## config.mk

```make
export PLATFORM = ihp-sg13g2
export DESIGN_NAME = decoder_proj_fv
export DESIGN_NICKNAME = d
export VERILOG_FILES = /design/src/rtl/decoder_proj_fv.sv
export SDC_FILE = /design/constraint.sdc
export NUM_CORES = 1
export LEC_CHECK = 0
export ABC_AREA = 1
export BUFFER_PORTS_ARGS = -buffer_cell sg13g2_buf_2
export CORE_AREA = 24 24 95 98
export CTS_CLUSTER_DIAMETER = 150
export CTS_CLUSTER_SIZE = 7
export DETAILED_ROUTE_END_ITERATION = 6
export DIE_AREA = 0 0 119 122
export PLACE_DENSITY = 0.54
export REMOVE_ABC_BUFFERS = 1
export SKIP_LAST_GASP = 1
export SYNTH_ARGS = -nofsm -noshare
export SYNTH_HDL_FRONTEND = slang
export SYNTH_SLANG_ARGS = --single-unit
export TNS_END_PERCENT = 50
```

## constraint.sdc

```tcl
create_clock -name clock -period 1.1 [get_ports clock]
set_input_delay 0.11 -clock clock [delete_from_list [all_inputs] [get_ports clock]]
set_output_delay 0.11 -clock clock [all_outputs]
set_load 0.01 [all_outputs]
```

## src/rtl/decoder_proj_fv.sv

```systemverilog
// Registered 3-to-8 decoder (one-hot/thermometer, optional invert) with event counter and self-check flag.
// Latency: 1 cycle from io_in sample to io_out/valid/count/chk_err.
// Backpressure: none; hold freezes all state, every other edge loads new state.
module decoder_proj_fv #(
  parameter int CNT_W = 8,
  parameter int OUT_W = 8
) (
  input  logic             clock,
  input  logic             rst_n,
  input  logic [6:0]       io_in,
  output logic [OUT_W-1:0] io_out,
  output logic             valid,
  output logic [CNT_W-1:0] count,
  output logic             chk_err
);

  localparam logic [OUT_W-1:0] OUT_ONE = {{(OUT_W-1){1'b0}}, 1'b1};
  localparam logic [OUT_W-1:0] THERMO_BASE = {{(OUT_W-1){1'b1}}, 1'b0};
  localparam logic [CNT_W-1:0] CNT_ONE = {{(CNT_W-1){1'b0}}, 1'b1};

  logic [2:0]       addr;
  logic             hold;
  logic             en;
  logic             mode;
  logic             inv;
  logic [OUT_W-1:0] onehot;
  logic [OUT_W-1:0] thermo;
  logic [OUT_W-1:0] thermo_ref;
  logic [OUT_W-1:0] raw;
  logic [OUT_W-1:0] out_nxt;
  logic             onehot_bad;
  logic             chk_now;

  assign addr = io_in[2:0];
  assign hold = io_in[3];
  assign en   = io_in[4];
  assign mode = io_in[5];
  assign inv  = io_in[6];

  // Thermometer is built by shifting and, independently, by a per-bit compare so the check is meaningful.
  always_comb begin
    onehot       = '0;
    onehot[addr] = 1'b1;
    thermo       = ~(THERMO_BASE << addr);
    thermo_ref   = '0;
    for (int i = 0; i < OUT_W; i++) begin
      thermo_ref[i] = (i <= int'(addr));
    end
    raw        = mode ? onehot : thermo;
    onehot_bad = (raw == '0) || ((raw & (raw - OUT_ONE)) != '0);
    chk_now    = en && (mode ? onehot_bad : (raw != thermo_ref));
    out_nxt    = en ? (inv ? ~raw : raw) : {OUT_W{inv}};
  end

  always_ff @(posedge clock or negedge rst_n) begin
    if (!rst_n) begin
      io_out  <= '0;
      valid   <= 1'b0;
      count   <= '0;
      chk_err <= 1'b0;
    end else if (!hold) begin
      io_out  <= out_nxt;
      valid   <= en;
      chk_err <= chk_err | chk_now;
      if (en) begin
        count <= count + CNT_ONE;
      end
    end
  end

endmodule

```

==> metrics.txt, run 1 <==
GP Congestion=0.512; Vert. Die Dim=122 um; cts bufs inserted=5; CTS root buffer=buf_4; routed vias/inst=about 5.3; CP max-delay cell=dfrbpq_1; register area share after synthesis=0.525; post-synthesis cell area=between 1500 and 2000 um^2; max-capacitance violation count=0; all-layer global routing usage=0.0305; Routed WL=3.01 mm; area used by multi-input combinational logic=670 um^2; Max IR drop VDD=6.06 mV; Slew @ Worst Pin=0.181 ns; Core Region=approximately 4800 um^2; Remaining Overflow, GRT=0; WL per Instance=22.0 um; combinational share of power=0.184; outcome=finished clean; ant diodes=0; Setup CP Type=flop to flop; fin util=0.398; clock transition at the registers of the reported paths=around 0.040 ns; port bufs=25; max-fanout violation count=0; PD cells=924 nW/um^2; Synth top area share=0.525; Nets=around 150; Yosys top cell by area=dfrbpq_1; Die Area=14500 um^2; Psw=0.394 mW; max incr delay on CP=0.24 ns; Hold Buf Count CTS=0; row cnt=18; critical path launch point type=flop; tap cell count=0; Yosys cell types=19; ratio of final minimum period to clock period=0.841; Min-Delay Path Class=input pin to async pin; most common cell after layout, fill and taps aside=nand2_1; crit path DAT=0.99 ns; global-route wire length before repair=4.77 mm; residual DRC count=0; initial antenna violation count=0; Fmax achieved=1080 MHz; Syn Area/Cell=roughly 15 um^2; final slew viol count=0; LEAKAGE=approximately 180 nW; die width=119 um; worst-path cell chain=nand3_1 -> nor3_2 -> nand3_1 -> xnor2_1; Clk pwr share=0.178; antenna violation net count after detailed routing=0; CTS resizes=0; Synthesis Warnings=1; worst-case reg-to-reg path depth=4; Slew HR=0.928; largest net degree at the start of global routing=9; setup TNS=0 ns; Starting Density=0.330; postcts setup bufs=0; Fillers=335; 1st-pass router iterations=3; CP max FO=5; most frequent CP cell=nand3_1; clock buffer depth=2; iteration-0 DRC count of the detailed router=41; Worst-Skew Late Latency=0.18 ns; TritonCTS clock tree=done; detailed-route via count=slightly above 700; Flop pwr share=0.637; post-DP HPWL=2.51 mm; area grow syn2layout=20.4%; CP Capture Type=flop; fin crit period=approximately 0.92 ns; switching part of the total power=0.224; Internal=1.37 mW; Synth area leaders=dfrbpq_1, nand2_1, nand3_1; register area=833 um^2; CTS sink cnt=17; Critical Path RT=between 1 and 1.5 ns; synthesized flop and latch total=17; Hold Fails Final Rpt=0; Clock Skew=about 0.0025 ns; vias in the first global route=813; highest-count cells in the layout ignoring fill and taps=nand2_1, buf_2, dfrbpq_1, nand3_1, inv_1; H-tree depth=2; fraction of layout cells with a size suffix above 1=0.241; Final Setup Violations=0; io pins=27; RSZ-0062 raised after global routing=false; synthesized instance count=103
-- power by group through the flow --
| stage | logic (mW) | registers, mW | clock network (mW) |
|---|---|---|---|
| 4_1_cts | 0.338 | 1.13 | 0.326 |
| 6_report | 0.325 | 1.12 | 0.315 |
| 3_5_place_dp | 0.336 | 1.13 | 0 |
| 5_1_grt | 0.370 | 1.14 | 0.357 |
| 2_1_floorplan | 0.126 | 1.15 | 0 |
| 3_3_place_gp | 0.334 | 1.13 | 0 |
-- kinds of logic after synthesis --
logic type | after synthesis | synth area share
DFF | 17 | 0.525
and+or+nand+nor | 55 | 0.286
buffers and inverters | 12 | 0.0481
xor gates and xnor gates | 9 | 0.0824
other | 1 | 0.00458
AOI/OAI and AO/OA | 9 | 0.0538
-- stage by stage --
step                      std cells  hold slack, ns  cell area (um^2)  setup slack, ns  power [mW]
after floorplan                 100           0.207              1560            0.257        1.27
after global placement          129           0.271              1820            0.224        1.46
after detailed placement        129           0.272              1820            0.182        1.47
after CTS                       137           0.146              1910            0.171        1.79
after global routing            137           0.141              1910           0.0696        1.87
final                           137           0.147              1910            0.175        1.76
-- routing by layer --
| metal | wire, um | vias to the layer above | GRT usage |
|---|---|---|---|
| Metal1 | - | 407 | - |
| Metal2 | 1590 | 313 | 0.0724 |
| Metal3 | 1420 | 2 | 0.0520 |
| Metal4 | 5 | 0 | 0 |
| Metal5 | 0 | - | 0 |
-- final cells by class --
class                      instances  share of cell area
sequential                        17               0.436
tie                                1             0.00380
clock buffer                       5              0.0380
timing repair buffer              29               0.134
clock inverter                     3             0.00856
multi-input combinational         73               0.351
inverter                           9              0.0285
-- cell usage after synthesis (all sizes together) --
cell / count
tielo: 1
nor3: 2
nand2b: 1
inv: 9
nand3b: 1
nand3: 13
xor2: 1
a21o: 1
dfrbpq: 17
a21oi: 6
nor2b: 5
nor2: 5
nand2: 28
o21ai: 2
buf: 3
xnor2: 8
-- worst paths after layout --
path                                       from                     to  slack [ns]
setup / recovery           count[0]$_DFFE_PN0P_   count[6]$_DFFE_PN0P_        0.18
hold / removal                            rst_n  io_out[7]$_DFFE_PN0N_        0.15
setup reg to reg           count[0]$_DFFE_PN0P_   count[6]$_DFFE_PN0P_        0.18
hold reg to reg            count[7]$_DFFE_PN0P_   count[7]$_DFFE_PN0P_        0.28
max in group asynchronous                 rst_n   count[7]$_DFFE_PN0P_        0.70
min in group clock                     io_in[3]  io_out[2]$_DFFE_PN0N_        0.16
-- state kept, by name, indices dropped and copies added, names as in the netlist --
| signal | cells |
|---|---|
| io_out | 8 |
| valid | 1 |
| count | 8 |
-- critical path, delay by kind of cell (launching register included) --
family / cells / cell delay (ns)
AND/OR/NAND/NOR: 3 / 0.45
XOR/XNOR: 1 / 0.12
flip-flops: 1 / 0.24
Power figures use the tool's default switching activity.
==> inputs of run 2 (changes only) <==
- ABC_AREA: 1 -> 0
- PLACE_DENSITY: 0.54 -> 0.55
- clock period: 1.1 -> 0.9 ns (I/O delays scaled with it)
==> run 2 against run 1 <==
Sequential share of layout area is 0.37 points lower. Via count is 7.5% lower. Clock skew is 0.0012 ns lower. Final cell count is 9.5% lower. Count of clock-buffer cells in the layout stayed put. Routed wire length is 2.5% lower. Register-to-register slack worse by 0.10 ns.
==> metrics.txt, run 2 <==
io pins=27 (unchanged); Yosys cell types=22 (+3); max-fanout violation count=0 (unchanged); Non-Filler Instances=124 (-9.5%); Final Setup Violations=0 (unchanged); Slew @ Worst Pin=0.148 ns (-0.0328 ns); highest-count cells in the layout ignoring fill and taps=buf_2, dfrbpq_1, nand2_1; Slew HR=0.941 (+0.0131); 1st-pass router iterations=4 (+1); Nets=132 (-9.0%); H-tree depth=2 (unchanged); max-capacitance violation count=0 (unchanged); Finished Cell Area=1930 um^2 (+0.86%); Synth area leaders=dfrbpq_1, xnor2_1, xor2_1; Die Area=14500 um^2 (unchanged); Design Power=2.15 mW (+22%); CP max-delay cell=dfrbpq_1; ratio of final minimum period to clock period=0.917 (+0.0766); Post-Place Worst Slack=0.0547 ns (-0.127 ns); synthesized flop and latch total=17 (unchanged); CTS root buffer=buf_4; Core Region=4800 um^2 (unchanged); biggest regs=count (8), io_out (8), valid (1); outcome=finished clean; antenna violation net count after detailed routing=0 (unchanged); Fmax achieved=1210 MHz (+12%); tap cell count=0 (unchanged); Top FF cell, synth=dfrbpq_1; worst-path cell chain=nand3b_1 -> buf_2 -> nor3_2 -> and3_1 -> xor2_1; Clock Skew=0.00137 ns (-0.00118 ns); all-layer global routing usage=0.0301 (-0.000358); crit path DAT=0.89 ns (-0.10 ns); max incr delay on CP=0.18 ns (-0.06 ns); Placement Cell Area=1830 um^2 (+0.50%); count leader, synth=dfrbpq_1; Post-synth top cells=dfrbpq_1, nand2_1, xnor2_1, xor2_1, o21ai_1; Vert. Die Dim=122 um (unchanged); initial antenna violation count=0 (unchanged); global-route wire length before repair=4.60 mm (-3.6%); routed vias/inst=5.39 (+2.2%); Worst-Skew Late Latency=0.18 ns (about the same); ant diodes=0 (unchanged); Remaining Overflow, GRT=0 (unchanged); fin util=0.401 (+0.00340); Starting Density=0.333 (+0.00302); iteration-0 DRC count of the detailed router=28 (-32%); detailed-route via count=668 (-7.5%); Routed WL=2.94 mm (-2.5%); port bufs=25 (unchanged); final slew viol count=0 (unchanged); die width=119 um (unchanged); synthesized instance count=84 (-18%); cts bufs inserted=5 (unchanged); register area share after synthesis=0.520 (-0.00476); Max IR drop VDD=8.84 mV (+46%); fraction of layout cells with a size suffix above 1=0.282 (+0.0414); Setup CP Type=flop to flop; TritonCTS clock tree=done; largest net degree at the start of global routing=9 (unchanged); post-DP HPWL=2.41 mm (-4.0%); row cnt=18 (unchanged); hold slack=0.142 ns (-0.00517 ns); DR WL Metal3=1.43 mm (+1.1%); setup ws final=0.0745 ns (-0.101 ns); most common cell after layout, fill and taps aside=buf_2; Metal2 Wirelength=1.49 mm (-6.2%); CTS sink cnt=17 (unchanged); placed insts=116 (-10%); clock buffer depth=2 (unchanged); post-synthesis cell area=1600 um^2 (+0.92%); area grow syn2layout=20.3% (about the same); CP max FO=4 (-1); LEAKAGE=187 nW (+0.90%); Hold Fails Final Rpt=0 (unchanged); vias in the first global route=718 (-12%); Critical Path RT=0.97 ns (-0.19 ns); fin crit period=0.825 ns (-0.0991 ns); PD cells=1120 nW/um^2 (+21%); GP Congestion=0.508 (-0.92%); Yosys top cell by area=dfrbpq_1; Min-Delay Path Class=input pin to async pin; Metal4 WL=14 um (+180%); residual DRC count=0 (unchanged); Synth top area share=0.520 (-0.00476); clock transition at the registers of the reported paths=0.04 ns (about the same); RSZ-0062 raised after global routing=false; critical path launch point type=flop; WL per Instance=23.7 um (+7.8%); setup TNS=0 ns (unchanged); CP Capture Type=flop; Syn Area/Cell=19.1 um^2 (+24%); Synthesis Warnings=1 (unchanged)
-- run 2: path summary, 6_finish.rpt --
check                                      from                     to  slack (ns)  cells after the start
hold / removal                            rst_n   count[4]$_DFFE_PN0P_        0.14                      1
max in group asynchronous                 rst_n  io_out[4]$_DFFE_PN0N_        0.55                      2
setup reg to reg           count[0]$_DFFE_PN0P_   count[5]$_DFFE_PN0P_        0.07                      5
setup / recovery           count[0]$_DFFE_PN0P_   count[5]$_DFFE_PN0P_        0.07                      5
hold reg to reg            count[7]$_DFFE_PN0P_   count[7]$_DFFE_PN0P_        0.28                      1
min in group clock                     io_in[4]   count[1]$_DFFE_PN0P_        0.21                      4
-- run 2: power by group --
part	total [mW]	internal, mW	switching, mW
clock network	0.389	0.214	0.175
registers	1.31	1.25	0.0648
logic	0.450	0.220	0.231
total	2.15	1.68	0.471
-- run 2: layer usage --
metal   vias up  share of wire  global-route usage
Metal1      368              -                   -
Metal5        -              0                   0
Metal4        0         0.0048                   0
Metal3        5           0.49              0.0530
Metal2      295           0.51              0.0694
-- run 2: layout make-up --
class | count | area (um^2)
inverter | 5 | 27.2
sequential | 17 | 833
tie | 1 | 7.26
multi-input combinational | 57 | 657
fill | 315 | 2880
timing repair buffer | 36 | 312
clock buffer | 5 | 72.6
clock inverter | 3 | 16.3
-- run 2: worst max-delay path: cells and delay by family, from the launching register on --
kind / cells / cell delay (ns)
DFF: 1 / 0.18
xor gates and xnor gates: 1 / 0.09
and+or+nand+nor: 3 / 0.33
buffers and inverters: 1 / 0.11
-- run 2: cells by family (layout without fill, tap and decap cells) --
kind of cell              count (synthesis)  count (layout)  synth area share
AOI/OAI and AO/OA                         9               9            0.0510
xor gates and xnor gates                 16              16             0.145
buffers and inverters                     9              49            0.0692
DFF                                      17              17             0.520
muxes                                     4               4            0.0454
other                                     1               1           0.00454
and+or+nand+nor                          28              28             0.164
-- run 2: what timing repair did --
action                                  4_1_cts  5_1_grt
hold endpoints to repair                      0        0
endpoints found under the setup margin        0        1
hold buffers                                  0        0
setup buffers                                 0        0
resized for setup                             0        1
==> inputs of run 3 (changes only) <==
- ABC_AREA: 0 -> 1
- PLACE_DENSITY: 0.55 -> 0.54
==> run 3 against run 2 <==
Worst setup slack got worse by 0.042 ns. Clock skew rose by 0.0012 ns. Sequential power rose by 3%. Critical path depth fell by 1. Non-clock buffer count fell by 1. Flip-flop and latch count did not move. Clock power rose by 3%. Hold slack got worse by 0.048 ns. Critical endpoint is now count[6]$_DFFE_PN0P_.
==> metrics.txt, run 3 (same netlist as run 1, synthesis figures left out) <==
Nets=151 (+14%); worst-path cell chain=nand3_1 -> nor3_2 -> nand3_1 -> xnor2_1; Clk pwr share=0.181 (about the same); ratio of final minimum period to clock period=0.964 (+0.0468); Slew @ Worst Pin=0.170 ns (+0.0216 ns); tap cell count=0 (unchanged); highest-count cells in the layout ignoring fill and taps=nand2_1, buf_2, dfrbpq_1, nand3_1, inv_1; Fmax achieved=1150 MHz (-4.9%); Psw=0.509 mW (+8.1%); Critical Path RT=0.97 ns (about the same); die width=119 um (unchanged); crit-path leading delay family=simple AND/OR/NAND/NOR gates; Placement Cell Area=1840 um^2 (+0.79%); residual DRC count=0 (unchanged); Core Region=4800 um^2 (unchanged); launch point of the worst reg-to-reg path=count[0]$_DFFE_PN0P_; GP Congestion=0.512 (+0.95%); routed vias/inst=5.19 (-3.7%); CTS root buffer=buf_4; Hold Buf Count CTS=0 (unchanged); global-route wire length before repair=4.86 mm (+5.7%); LEAKAGE=183 nW (-1.8%); clock transition at the registers of the reported paths=0.04 ns (about the same); Post-Place Worst Slack=0.0254 ns (-0.0293 ns); CP bufs+invs=0 (-1); Final Setup Violations=0 (unchanged); ant diodes=0 (unchanged); TritonCTS clock tree=done; CP max-delay cell=dfrbpq_1; Worst-Skew Late Latency=0.19 ns (about the same); H-tree depth=2 (unchanged); Remaining Overflow, GRT=0 (unchanged); most common cell after layout, fill and taps aside=nand2_1; iteration-0 DRC count of the detailed router=32 (+14%); CP startpoint=count[0]$_DFFE_PN0P_; Design Power=2.21 mW (+2.6%); register-to-register path setup slack=0.03 ns (-0.04 ns); setup ws final=0.0324 ns (-0.0421 ns); 1st-pass router iterations=3 (-1); worst setup path endpoint=count[6]$_DFFE_PN0P_; initial antenna violation count=0 (unchanged); row cnt=18 (unchanged); CTS sink cnt=17 (unchanged); max incr delay on CP=0.19 ns (about the same); detailed-route via count=742 (+11%); critical path launch point type=flop; antenna violation net count after detailed routing=0 (unchanged); io pins=27 (unchanged); Internal=1.70 mW (+1.1%); WP depth=4 (-1); crit path DAT=0.93 ns (+0.04 ns); largest net degree at the start of global routing=8 (-1); CP Capture Type=flop; Clock Skew=0.00255 ns (+0.00118 ns); port bufs=25 (unchanged); Setup CP Type=flop to flop; fraction of layout cells with a size suffix above 1=0.245 (-0.0375); RSZ-0062 raised after global routing=true; max-capacitance violation count=0 (unchanged); Die Area=14500 um^2 (unchanged); Finished Cell Area=1960 um^2 (+1.6%); Min-Delay Path Class=input pin to flop; Starting Density=0.330 (-0.00302); clock buffer depth=2 (unchanged); worst-case reg-to-reg path depth=4 (-1); cts bufs inserted=5 (unchanged); outcome=finished clean; fin crit period=0.868 ns (+0.0421 ns); biggest regs=count (8), io_out (8), valid (1); Max IR drop VDD=2.97 mV (-66%); Flop pwr share=0.612 (+0.002); post-DP HPWL=2.51 mm (+4.4%); PD cells=1130 nW/um^2 (+1.0%); max-fanout violation count=0 (unchanged); combinational share of power=0.206 (-0.003); Slew HR=0.932 (-0.00861); hold slack=0.0941 ns (-0.0481 ns); most frequent CP cell=nand3_1; reg2reg end=count[6]$_DFFE_PN0P_; all-layer global routing usage=0.0319 (+0.00179); WL per Instance=21.6 um (-8.9%); Routed WL=3.08 mm (+5.1%); area grow syn2layout=23.3%; final slew viol count=0 (unchanged); Vert. Die Dim=122 um (unchanged); switching part of the total power=0.230 (+0.0116); CP max FO=5 (+1); Hold Fails Final Rpt=0 (unchanged); vias in the first global route=806 (+12%)
[run 3: how the worst min path moves through the flow]
stage,start,to,depth (start not counted)
floorplan,rst_n,count[0]$_DFFE_PN0P_,0
global placement,count[7]$_DFFE_PN0P_,count[7]$_DFFE_PN0P_,1
detailed placement,count[7]$_DFFE_PN0P_,count[7]$_DFFE_PN0P_,1
CTS,io_in[3],io_out[7]$_DFFE_PN0N_,3
global route,io_in[3],io_out[7]$_DFFE_PN0N_,3
finish,io_in[3],io_out[7]$_DFFE_PN0N_,3
[run 3: worst min-delay path, stage by stage]
cell	delay, ns
buf_2	0.07
inv_4	0.04
a21oi_1	0.05
[run 3: metal layers]
layer	global-route usage	wire length (um)
Metal5	0	0
Metal4	0	0
Metal3	0.0562	1500
Metal2	0.0734	1590
[run 3: final cells by class]
| class | count | area, um^2 |
|---|---|---|
| repair buffers | 35 | 301 |
| clock buffers | 5 | 72.6 |
| clock inverters | 3 | 16.3 |
| flip-flops and latches | 17 | 835 |
| fillers | 325 | 2840 |
| multi-input cells | 73 | 670 |
| inverters | 9 | 54.4 |
| tie cells | 1 | 7.26 |
[run 3: what timing repair did]
action / in CTS / in global routing
gates resized for setup: 0 / 1
setup endpoints to repair: 0 / 3
setup buffers: 0 / 3
[run 3: through the flow]
stage | instances | TNS (ns) | utilization
2_1_floorplan | 100 | 0 | -
3_3_place_gp | 132 | 0 | 0.384
3_5_place_dp | 132 | 0 | 0.384
4_1_cts | 140 | 0 | 0.402
5_1_grt | 143 | -0.0872 | 0.407
6_report | 143 | 0 | 0.407
[run 3: power groups by stage]
stage	registers (mW)	clock network (mW)	logic, mW
2_1_floorplan	1.40	0	0.154
3_5_place_dp	1.36	0	0.453
4_1_cts	1.35	0.414	0.455
3_3_place_gp	1.36	0	0.449
6_report	1.35	0.401	0.455
5_1_grt	1.37	0.459	0.515
